<file path="src/rtl/harmonic_sum_engine.sv">
// Sequential harmonic / alternating-harmonic sum in signed fixed point.
// Each term's reciprocal comes from a bit-serial restoring divider; the accumulator saturates.
module harmonic_sum_engine #(
    parameter int N_W    = 8,
    parameter int FRAC_W = 16,
    parameter int INT_W  = 4
) (
    input  logic                    clk,
    input  logic                    rst,
    input  logic                    start,
    input  logic [N_W-1:0]          n_in,
    input  logic                    mode,
    input  logic                    abort,
    output logic                    busy,
    output logic                    done,
    output logic [INT_W+FRAC_W-1:0] sum,
    output logic                    overflow
);

    // state | meaning
    // IDLE  | waiting for start; sum/overflow hold last result
    // LOAD  | capture n/mode, clear accumulator, i = 1
    // DIV   | FRAC_W+1 cycles of restoring division 2^FRAC_W / i
    // ACC   | add or subtract the reciprocal, advance i
    // DONE  | one-cycle completion pulse

    localparam int S_W = INT_W + FRAC_W;
    localparam int Q_W = FRAC_W + 1;
    localparam int I_W = N_W + 1;
    localparam int A_W = S_W + 2;
    localparam int C_W = $clog2(FRAC_W + 1);

    localparam logic signed [A_W-1:0] SUM_MAX = {{3{1'b0}}, {(S_W-1){1'b1}}};
    localparam logic signed [A_W-1:0] SUM_MIN = {{3{1'b1}}, {(S_W-1){1'b0}}};

    typedef enum logic [2:0] {S_IDLE, S_LOAD, S_DIV, S_ACC, S_DONE} state_t;

    state_t                 state_q;
    logic [N_W-1:0]         n_q;
    logic                   mode_q;
    logic [I_W-1:0]         i_q;
    logic [I_W-1:0]         rem_q;
    logic [Q_W-1:0]         quot_q;
    logic [C_W-1:0]         cnt_q;
    logic signed [S_W-1:0]  sum_q;
    logic                   ovf_q;

    logic [I_W:0]           rem_sh;
    logic [I_W-1:0]         rem_d;
    logic [Q_W-1:0]         quot_d;
    logic signed [A_W-1:0]  acc;
    logic signed [S_W-1:0]  sum_d;
    logic                   sat;
    logic [I_W-1:0]         i_nx;
    logic                   last_term;

    always_comb begin
        // The dividend 2^FRAC_W has a single 1 in its MSB, which enters on the first DIV cycle.
        rem_sh = {rem_q, (cnt_q == C_W'(FRAC_W))};
        rem_d  = rem_sh[I_W-1:0];
        quot_d = {quot_q[Q_W-2:0], 1'b0};
        if (rem_sh >= {1'b0, i_q}) begin
            rem_d  = I_W'(rem_sh - {1'b0, i_q});
            quot_d = {quot_q[Q_W-2:0], 1'b1};
        end

        if (mode_q && !i_q[0])
            acc = {{2{sum_q[S_W-1]}}, sum_q} - {{(A_W-Q_W){1'b0}}, quot_q};
        else
            acc = {{2{sum_q[S_W-1]}}, sum_q} + {{(A_W-Q_W){1'b0}}, quot_q};

        sat   = 1'b0;
        sum_d = acc[S_W-1:0];
        if (acc > SUM_MAX) begin
            sat   = 1'b1;
            sum_d = {1'b0, {(S_W-1){1'b1}}};
        end else if (acc < SUM_MIN) begin
            sat   = 1'b1;
            sum_d = {1'b1, {(S_W-1){1'b0}}};
        end

        i_nx      = i_q + I_W'(1);
        last_term = i_nx > {1'b0, n_q};
    end

    always_ff @(posedge clk or posedge rst) begin
        if (rst) begin
            state_q <= S_IDLE;
            n_q     <= '0;
            mode_q  <= 1'b0;
            i_q     <= '0;
            rem_q   <= '0;
            quot_q  <= '0;
            cnt_q   <= '0;
            sum_q   <= '0;
            ovf_q   <= 1'b0;
        end else begin
            case (state_q)
                S_IDLE: begin
                    if (start) begin
                        state_q <= S_LOAD;
                        n_q     <= n_in;
                        mode_q  <= mode;
                    end
                end
                S_LOAD: begin
                    sum_q <= '0;
                    ovf_q <= 1'b0;
                    if (abort) begin
                        state_q <= S_IDLE;
                    end else begin
                        i_q     <= I_W'(1);
                        rem_q   <= '0;
                        quot_q  <= '0;
                        cnt_q   <= C_W'(FRAC_W);
                        state_q <= (n_q == '0) ? S_DONE : S_DIV;
                    end
                end
                S_DIV: begin
                    if (abort) begin
                        state_q <= S_IDLE;
                        sum_q   <= '0;
                        ovf_q   <= 1'b0;
                    end else begin
                        rem_q  <= rem_d;
                        quot_q <= quot_d;
                        cnt_q  <= cnt_q - C_W'(1);
                        if (cnt_q == '0)
                            state_q <= S_ACC;
                    end
                end
                S_ACC: begin
                    if (abort) begin
                        state_q <= S_IDLE;
                        sum_q   <= '0;
                        ovf_q   <= 1'b0;
                    end else begin
                        sum_q   <= sum_d;
                        ovf_q   <= ovf_q | sat;
                        i_q     <= i_nx;
                        rem_q   <= '0;
                        quot_q  <= '0;
                        cnt_q   <= C_W'(FRAC_W);
                        state_q <= last_term ? S_DONE : S_DIV;
                    end
                end
                S_DONE:  state_q <= S_IDLE;
                default: state_q <= S_IDLE;
            endcase
        end
    end

    assign busy     = (state_q != S_IDLE);
    assign done     = (state_q == S_DONE);
    assign sum      = sum_q;
    assign overflow = ovf_q;

endmodule
</file>
<file path="config.mk">
export PLATFORM = asap7
export DESIGN_NAME = harmonic_sum_engine
export DESIGN_NICKNAME = d
export VERILOG_FILES = /design/src/rtl/harmonic_sum_engine.sv
export SDC_FILE = /design/constraint.sdc
export NUM_CORES = 1
export LEC_CHECK = 0
export BUFFER_PORTS_ARGS = -buffer_cell BUFx2_ASAP7_75t_R
export CELL_PAD_IN_SITES_DETAIL_PLACEMENT = 1
export CELL_PAD_IN_SITES_GLOBAL_PLACEMENT = 1
export CORE_ASPECT_RATIO = 0.6
export CORE_UTILIZATION = 46
export CORNER = TC
export CTS_CLUSTER_DIAMETER = 5
export DETAILED_ROUTE_END_ITERATION = 8
export GPL_ROUTABILITY_DRIVEN = 0
export PLACE_DENSITY = 0.78
export SYNTH_ARGS = -nofsm -noshare
export SYNTH_HDL_FRONTEND = slang
export SYNTH_SLANG_ARGS = --single-unit
</file>
<file path="constraint.sdc">
# times in ps, capacitances in fF
create_clock -name clk -period 672 [get_ports clk]
set_clock_uncertainty 15 [all_clocks]
set_input_delay 134.4 -clock clk [delete_from_list [all_inputs] [get_ports clk]]
set_output_delay 134.4 -clock clk [all_outputs]
set_load 2 [all_outputs]
</file>
==> impl_metrics.csv, run 1 <==
group,metric,value,unit
worst_setup_path,worstSetupPathType,"register to register",
final_layout,layout.cells.non_filler,817,
yosys,ys_ff_latch,73,
global_route,grt_use_total,0.101,
worst_hold_path,hold_path_class,"register to register",
clock_tree,h-tree-depth,3,
detailed_routing,drt-pass1-iter-count,4,
status,violations,"negative setup slack",
flow_run,maxCapViolCount,0,
final_layout,regArea,27.7,µm²
worst_setup_path,path_delay_family,"compound AO/OA/AOI/OAI gates",
yosys,synth_cells,586,
floorplanning,die_y,12.4,µm
floorplanning,initial_core_util,0.466,
yosys,ys_seq_area_frac,0.335,
detailed_routing,drt_iter0_markers,198,
floorplanning,die_x,19.3,µm
detailed_routing,viasPerCell,7.81,
yosys,synth_most_common_cell,"DFFASRHQNx1",
place,place_ws,-21.3,ps
yosys,yosys-top-cells-area,"DFFASRHQNx1, XNOR2x2, AO21x1",
worst_setup_path,start_kind,"register",
clock_tree,numCtsBuffers,9,
yosys,synth_top_area_share,0.335,
worst_setup_path,crit_buf_inv,1,
worst_setup_path,crit_slowest_cell,"DFFASRHQNx1",
worst_setup_path,crit_path_max_incr_delay,75,ps
worst_setup_path,cp_data_arrival_time,723,ps
yosys,netlist_area,82.7,µm²
worst_setup_path,cp_max_fo,6,
clock_tree,cts_tree,"built",
place,hpwl,1480,µm
sta,slew_viol_final,0,
yosys,yosysWarnings,1,
yosys,synth-main-ff-cell,"DFFASRHQNx1",
clock_tree,cts_buffer_depth,2,
sta,setup_viol,14,
floorplanning,ioPinCount,36,
detailed_routing,wl_per_cell,2.38,µm
clock_tree,clk-insertion-delay-late,67,ps
final_layout,drive_above_1_share,0.391,
clock_tree,root_buffer,"BUFx4",
place,placedCellCount,791,
detailed_routing,vias,6383,
floorplanning,row_count,38,
yosys,ys_types,44,
yosys,async_reset_ff_frac,1.00,
final_layout,fin_nets,755,
sta,hold_viol_final,0,
worst_setup_path,endpoint_kind,"register",
final_layout,fillers,1237,
final_layout,finish.instance_area,95.7,µm²
detailed_routing,remaining_drc_errors,0,
sta,worst_pin_slew,242,ps
status,status,"complete, but fails checks",
detailed_routing,ant_nets,0,
final_layout,multi_input_area,49.7,µm²
detailed_routing,finalWirelength,1940,µm
clock_tree,clock-sinks,73,
yosys,ys_top_cells_by_count,"DFFASRHQNx1, INVx1, AO21x1",
worst_setup_path,path_cells,"AND5x2 -> AO32x1 -> XNOR2x1 -> XNOR2x2 -> OR4x1 -> OR5x1 -> AO31x2 -> AO221x2 -> AND2x4 -> OA21x2 -> AOI21x1 -> FAx1 -> OR2x2 -> OA21x2 -> BUFx3 -> AND2x4 -> OA211x2 -> AOI211x1",
yosys,yosys.area.top_type,"DFFASRHQNx1",
global_route,grt_overflow_total,0,
sta,fmax,1.45,GHz
worst_setup_path,crit_required,704,ps
sta,layout_setup_ws,-19.3,ps
place,postPlaceCellArea,92.6,µm²
final_layout,area_growth,15.8,%
global_route,grt_max_degree,74,
place,portBuffers,35,
clock_tree,clkSlewWorstSetupHoldPaths,28,ps
global_route,grt_pass1_vias,5848,
sta,fin_crit,691,ps
floorplanning,die-area,239,µm²
floorplanning,coreArea,177,µm²
sta,rsz0062_at_grt,"yes",
global_route,grt_pass1_wl,3060,µm
sta,fin_crit_sh,1.03,
sta,slew_headroom,0.245,
final_layout,antenna_cells,0,
yosys,syn_avg_cell_area,0.141,µm²
## stage by stage
step	setup TNS (ps)	utilization	hold WS, ps
final	-113	0.540	46.2
after global routing	-323	0.540	47.3
after CTS	-83.5	0.537	46.7
after floorplan	-349	-	42.8
after global placement	-18.7	0.522	45.5
after detailed placement	-147	0.522	47.3
## timing repair
action	CTS	global route
setup buffers	7	3
pin swaps	5	8
setup endpoints to repair	17	17
cloned	1	0
resized for setup	6	6
hold buffers	0	0
## worst paths after layout
| kind | from | endpoint | slack (ps) | cells past startpoint |
|---|---|---|---|---|
| max in group asynchronous | rst | rem_q[4] | 470 | 3 |
| worst min-delay path | cnt_q[1] | cnt_q[1] | 46 | 1 |
| worst max-delay path | quot_q[4] | sum[16] | -19 | 18 |
| worst max register to register | quot_q[4] | sum[16] | -19 | 18 |
| min in group asynchronous | rst | sum[16] | 112 | 3 |
| worst min register to register | cnt_q[1] | cnt_q[1] | 46 | 1 |
## kinds of logic (layout without fill, tap and decap cells)
family,after synthesis,count (layout),share of synthesized area
buffers and inverters,91,174,0.0672
other,1,73,0.000529
DFF,73,73,0.335
and+or+nand+nor,150,150,0.174
xor gates and xnor gates,51,51,0.0996
AOI/OAI and AO/OA,189,189,0.269
adders and majority gates,31,31,0.0547
## worst register-to-register path: cells and delay by family (launching register included)
kind                     cells  stage delay [ps]
XOR/XNOR                     2               67
AO/OA/AOI/OAI                8              226
adder cells (fa/ha/maj)      1               54
AND/OR/NAND/NOR              6              212
flip-flops                   1               75
buffers and inverters        1               25
## layer usage
metal  vias to the layer above  routed length, µm  GRT usage
M7                           -                  0          0
M6                           0                  0          0
M5                           0                 25     0.0151
M4                          31                194     0.0250
M3                         364                870      0.182
M2                        3699                850      0.276
M1                        2289                  -          -
## sequential cells by signal, summed over array words and instances (netlist names)
| name | cells |
|---|---|
| sum | 20 |
| quot_q | 17 |
| i_q | 9 |
| rem_q | 9 |
| n_q | 8 |
| cnt_q | 5 |
| state_q | 3 |
| mode_q | 1 |
| overflow | 1 |
## cell type report
cell class	count	share of cell area
multi-input combinational	421	0.520
sequential	73	0.289
timing repair buffer	99	0.0906
tie	73	0.0334
inverter	59	0.0273
tap	76	0.0231
clock buffer	10	0.0117
clock inverter	6	0.00518
## cell usage in the layout (no fill, tap or decap), types with 15 or more instances in the layout
cell,synthesis,layout
DFFASRHQNx1,73,73
TIEHIx1,1,73
BUFx3,2,59
INVx1,59,57
AO21x1,49,49
BUFx2,21,35
XNOR2x2,34,34
OA21x2,33,33
NAND2x1,31,30
MAJx2,24,24
AND2x2,24,21
OAI22x1,20,20
OR3x1,19,19
AND3x1,18,17
OAI21x1,16,16
OR2x2,15,15
Power of run 1 is left out: the tool's default activity adds up to more than one toggle a clock period on the data nets, which glitch-free logic cannot reach.
==> run 2, diff against run 1 <==
==> constraint.sdc (replaced) <==
# times in ps, capacitances in fF
create_clock -name clk -period 672 [get_ports clk]
set_clock_uncertainty 15 [all_clocks]
set_input_delay 0 -clock clk [delete_from_list [all_inputs] [get_ports clk]]
set_output_delay 0 -clock clk [all_outputs]
set_load 2 [all_outputs]
==> run 2 against run 1 <==
  * The run still ends with negative setup slack unresolved
  * Flip-flop and latch count unchanged
  * Critical path depth grew 1
  * Non-clock buffer count up 51
  * Wire length grew 4.4%
  * Core utilization up 2.2 points
==> impl_metrics.csv, run 2 (synthesized netlist as in run 1, its figures left out) <==
group,metric,value,unit
status,status,"complete, but fails checks",
status,violations,"negative setup slack",
clock_tree,h-tree-depth,3,
detailed_routing,viasPerCell,7.60,
power,ir_worst_vdd,0.00385,V
sta,layout_setup_ws,-20.6,ps
worst_setup_path,cp_max_fo,6,
clock_tree,clk-insertion-delay-late,66,ps
place,hpwl,1460,µm
flow_run,maxCapViolCount,0,
clock_tree,clock-sinks,73,
worst_setup_path,start_kind,"register",
final_layout,multi_input_area,49.7,µm²
detailed_routing,drt-pass1-iter-count,4,
worst_hold_path,min_from,"abort",
worst_setup_path,timing.rr.start,"quot_q[3]",
floorplanning,die_y,12.4,µm
detailed_routing,routed.top_layer,"M5",
detailed_routing,ant_nets,0,
detailed_routing,wl_per_cell,2.33,µm
final_layout,largest_reg_flops,20,
clock_tree,clkSlewWorstSetupHoldPaths,25,ps
clock_tree,numCtsBuffers,9,
floorplanning,ioPinCount,36,
final_layout,area_growth,20.5,%
detailed_routing,wl_m4,194,µm
sta,setup_viol,15,
global_route,grt_pass1_vias,6099,
worst_setup_path,endpoint_kind,"register",
detailed_routing,finalWirelength,2030,µm
detailed_routing,drt_iter0_markers,176,
worst_setup_path,cp_data_arrival_time,727,ps
worst_hold_path,hold_path_class,"input port to register",
global_route,grt_use_total,0.106,
global_route,grt_pass1_wl,3170,µm
final_layout,fillers,1275,
detailed_routing,vias,6594,
place,portBuffers,35,
floorplanning,row_count,38,
power,leakage,76.1,nW
place,place_ws,-24.1,ps
worst_setup_path,r2r-end,"sum[18]",
sta,fin_crit,693,ps
power,p_per_area,14400,mW/mm²
sta,hold_viol_final,0,
sta,holdWs,5.26,ps
worst_setup_path,path_delay_family,"simple AND/OR/NAND/NOR gates",
clock_tree,cts_buffer_depth,2,
worst_setup_path,crit_required,707,ps
worst_hold_path,whs_path_depth,5,
sta,fin_crit_sh,1.03,
final_layout,final_common_cell,"BUFx2",
final_layout,fin_nets,806,
sta,worst_pin_slew,267,ps
worst_setup_path,reg2reg_depth,19,
final_layout,most-common-layout-cells,"BUFx2, DFFASRHQNx1, TIEHIx1, BUFx3, INVx1",
clock_tree,cts_tree,"built",
worst_hold_path,min_to,"state_q[1]",
floorplanning,die-area,239,µm²
floorplanning,initial_core_util,0.466,
global_route,grt_overflow_total,0,
floorplanning,coreArea,177,µm²
detailed_routing,wl_m2,870,µm
floorplanning,die_x,19.3,µm
sta,slew_viol_final,0,
clock_tree,root_buffer,"BUFx4",
final_layout,antenna_cells,0,
global_route,grt_max_degree,74,
worst_setup_path,worstSetupPathType,"register to register",
sta,rsz0062_at_grt,"yes",
worst_setup_path,crit_buf_inv,0,
sta,slew_headroom,0.166,
worst_setup_path,path_cells,"AND5x2 -> AO32x1 -> XNOR2x1 -> XNOR2x2 -> OR4x1 -> OR5x1 -> AO31x2 -> AO221x2 -> AND2x4 -> OA21x2 -> AOI21x1 -> FAx1 -> OR2x2 -> OA21x2 -> AND2x4 -> NAND2x1 -> AOI211x1 -> AOI211x1 -> AND2x4",
sta,fmax,1.44,GHz
final_layout,regArea,27.7,µm²
final_layout,drive_above_1_share,0.431,
detailed_routing,remaining_drc_errors,0,
worst_setup_path,crit_slowest_cell,"DFFASRHQNx1",
worst_setup_path,critical_path.most_common_cell,"AND2x4",
worst_setup_path,rrSetupSlack,-21,ps
detailed_routing,dr_wl_m3,942,µm
worst_setup_path,crit_path_max_incr_delay,73,ps
-- run 2: changes by cell type in the layout (fill, tap and decap cells not counted), sizes merged --
cell	change
INV	-1
BUF	+52
-- run 2: final cells by class --
cell class | instances | area share
sequential | 73 | 0.278
multi-input combinational | 421 | 0.500
clock inverter | 5 | 0.00454
timing repair buffer | 150 | 0.124
tap | 76 | 0.0223
inverter | 59 | 0.0262
clock buffer | 11 | 0.0130
tie | 73 | 0.0321
-- run 2: metrics by stage --
stage	util	cell area [µm²]	setup TNS (ps)	cells	power, mW
floorplan	-	86.2	-349	658	1.10
global placement	0.522	92.6	-10.7	791	1.25
detailed placement	0.522	92.6	-171	791	1.27
CTS	0.558	98.9	-124	860	1.41
global route	0.562	99.6	-379	868	1.48
finish	0.562	99.6	-147	868	1.43
-- run 2: worst register-to-register path, stage delays in order (launching register included) --
cell and delay, ps:
DFFASRHQNx1 73, AND5x2 53, AO32x1 33, XNOR2x1 27, XNOR2x2 41, OR4x1 38, OR5x1 47, AO31x2 28
AO221x2 40, AND2x4 22, OA21x2 24, AOI21x1 15, FAx1 56, OR2x2 36, OA21x2 33, AND2x4 23
NAND2x1 11, AOI211x1 22, AOI211x1 21, AND2x4 21
-- run 2: per-layer routing --
metal	global-route usage	vias to the layer above
M7	0	-
M6	0	0
M5	0.0133	0
M4	0.0289	32
M3	0.199	372
M2	0.278	3799
M1	-	2391
-- run 2: timing repair --
| item | 4_1_cts | 5_1_grt |
|---|---|---|
| gates resized for setup | 12 | 3 |
| pin swaps | 9 | 9 |
| setup endpoints to repair | 16 | 17 |
| setup buffers | 8 | 7 |
| gates cloned | 1 | 1 |
| hold buffers | 44 | 1 |
| endpoints found under the hold margin | 100 | 1 |
-- run 2: worst max path at each step --
stage | start | to | slack, ps | depth (start not counted)
after floorplan | quot_q[2] | sum[18] | -37 | 18
final | quot_q[3] | sum[18] | -21 | 19
after detailed placement | quot_q[4] | sum[18] | -24 | 19
after global placement | quot_q[4] | sum[18] | -10 | 19
after global routing | quot_q[1] | sum[18] | -37 | 19
after CTS | quot_q[1] | sum[18] | -19 | 19
-- run 2: power breakdown --
group	switching, mW	internal (mW)	leakage [nW]	total [mW]
Sequential	0.0538	0.161	11.5	0.215
Combinational	0.528	0.598	62.4	1.13
Clock	0.0515	0.0391	2.16	0.0906
Total	0.634	0.798	76.1	1.43
No activity file was read; power rests on OpenSTA's default activity.
==> run 3, diff against run 2 <==
--- a/config.mk
+++ b/config.mk
@@ -14,7 +14,7 @@
 export CTS_CLUSTER_DIAMETER = 5
 export DETAILED_ROUTE_END_ITERATION = 8
 export GPL_ROUTABILITY_DRIVEN = 0
-export PLACE_DENSITY = 0.78
+export PLACE_DENSITY = 0.85
 export SYNTH_ARGS = -nofsm -noshare
 export SYNTH_HDL_FRONTEND = slang
 export SYNTH_SLANG_ARGS = --single-unit
==> run 3 against run 2 <==
  * The flow still finishes with violations (negative setup slack)
  * Count of clock-buffer cells in the layout shrank 1
  * Total power grew 3.0%
  * Sequential share of layout area shrank 0.30 points
  * Register-to-register slack lost 8 ps
  * Largest cell class unchanged
  * Highest routed layer is now M6
==> impl_metrics.csv, run 3 (synthesized netlist as in run 1, its figures left out) <==
group,metric,value,unit
status,status,"complete, but fails checks",
status,violations,"negative setup slack",
sta,slew_headroom,0.164,
sta,rsz0062_at_grt,"yes",
place,portBuffers,35,
power,p_per_area,14600,mW/mm²
sta,holdWs,3.72,ps
final_layout,drive_above_1_share,0.434,
floorplanning,coreArea,177,µm²
clock_tree,root_buffer,"BUFx4",
sta,layout_setup_ws,-28.7,ps
clock_tree,cts_tree,"built",
sta,worst_pin_slew,268,ps
detailed_routing,ant_nets,0,
final_layout,fin_nets,813,
global_route,grt_pass1_wl,3400,µm
worst_setup_path,start_kind,"register",
worst_setup_path,endpoint_kind,"register",
sta,slew_viol_final,0,
detailed_routing,viasPerCell,7.94,
floorplanning,row_count,38,
clock_tree,clk-insertion-delay-late,68,ps
flow_run,maxCapViolCount,0,
floorplanning,die-area,239,µm²
final_layout,final_common_cell,"BUFx2",
worst_setup_path,cp_data_arrival_time,737,ps
worst_setup_path,reg2reg_depth,22,
sta,fmax,1.43,GHz
final_layout,antenna_cells,0,
clock_tree,numCtsBuffers,9,
clock_tree,clock-sinks,73,
place,place_ws,-28.1,ps
sta,fin_crit,701,ps
worst_setup_path,cp_max_fo,8,
global_route,grt_max_degree,74,
detailed_routing,finalWirelength,2230,µm
sta,fin_crit_sh,1.04,
floorplanning,ioPinCount,36,
place,hpwl,1490,µm
worst_hold_path,hold_path_class,"input port to register",
clock_tree,clkSlewWorstSetupHoldPaths,29,ps
final_layout,largest_reg_flops,20,
floorplanning,die_x,19.3,µm
detailed_routing,drt_iter0_markers,185,
final_layout,finish.instance_area,101,µm²
floorplanning,die_y,12.4,µm
detailed_routing,wl_per_cell,2.55,µm
place,postPlaceCellArea,93.1,µm²
power,total_power,1.47,mW
final_layout,regArea,27.7,µm²
final_layout,area_growth,21.8,%
final_layout,fillers,1224,
power,ir_worst_vdd,0.00494,V
clock_tree,cts_buffer_depth,2,
detailed_routing,vias,6951,
detailed_routing,drt-pass1-iter-count,4,
sta,setup_viol,16,
global_route,grt_pass1_vias,6221,
global_route,grt_overflow_total,0,
detailed_routing,remaining_drc_errors,0,
floorplanning,initial_core_util,0.466,
clock_tree,h-tree-depth,3,
worst_setup_path,worstSetupPathType,"register to register",
worst_setup_path,crit_required,708,ps
global_route,grt_use_total,0.115,
worst_hold_path,whs_path_depth,5,
power,leakage,77.5,nW
final_layout,multi_input_area,49.7,µm²
final_layout,most-common-layout-cells,"BUFx2, DFFASRHQNx1, TIEHIx1, BUFx3, INVx1",
sta,hold_viol_final,0,
sta,setup-tns-final,-272,ps
## run 3: changes by cell type in the layout (fill, tap and decap cells not counted), sizes merged
cell | previous run | this run
BUF | 161 | 167
CKINVDC | 0 | 1
## run 3: final cells by class
cell class / instances / share of cell area
inverter: 59 / 0.0258
sequential: 73 / 0.275
timing repair buffer: 157 / 0.132
tie: 73 / 0.0317
tap: 76 / 0.0220
multi-input combinational: 421 / 0.494
clock inverter: 6 / 0.00797
clock buffer: 10 / 0.0112
## run 3: stage by stage
| stage | cells | util |
|---|---|---|
| finish | 875 | 0.568 |
| global route | 875 | 0.568 |
| CTS | 868 | 0.564 |
| detailed placement | 796 | 0.525 |
| global placement | 796 | 0.525 |
| floorplan | 658 | - |
## run 3: layer usage
metal / wire length, µm / vias up / GRT usage
M2: 818 / 3942 / 0.281
M4: 284 / 50 / 0.0301
M3: 1080 / 553 / 0.228
M6: 1 / 0 / 0
M1: - / 2404 / -
M5: 43 / 2 / 0.0215
M7: 0 / - / 0
## run 3: path summary, 6_finish.rpt
| path | start | to | slack [ps] |
|---|---|---|---|
| min in group asynchronous | rst | sum[15] | 6 |
| max in group asynchronous | rst | sum[3] | 562 |
| setup reg to reg | mode_q | sum[14] | -29 |
| hold reg to reg | cnt_q[1] | cnt_q[1] | 46 |
| setup / recovery | mode_q | sum[14] | -29 |
| hold / removal | abort | sum[1] | 4 |
## run 3: repair_timing
action | CTS | global route
setup buffers | 13 | 8
endpoints found under the setup margin | 17 | 18
endpoints found under the hold margin | 102 | 0
hold buffers | 45 | 0
pin swaps | 18 | 13
gates resized for setup | 17 | 4
cloned | 1 | 0
## run 3: power breakdown
group          switching (mW)  total [mW]  internal [mW]
logic                   0.542        1.17          0.623
registers              0.0564       0.218          0.161
clock network          0.0562      0.0919         0.0357
## run 3: worst max-delay path: stages (launching register included)
cell and delay, ps:
DFFASRHQNx1 67, INVx1 31, BUFx3 33, BUFx3 24, AND2x2 26, BUFx3 26
NOR2x1 15, XNOR2x2 42, OR2x2 26, MAJx2 31, AND3x1 19, AO221x2 39
AND2x4 21, OA21x2 24, AOI21x1 15, FAx1 55, OR2x2 35, BUFx6f 19
OAI21x1 17, BUFx3 28, OR5x1 21, OA21x2 22, AND4x1 30
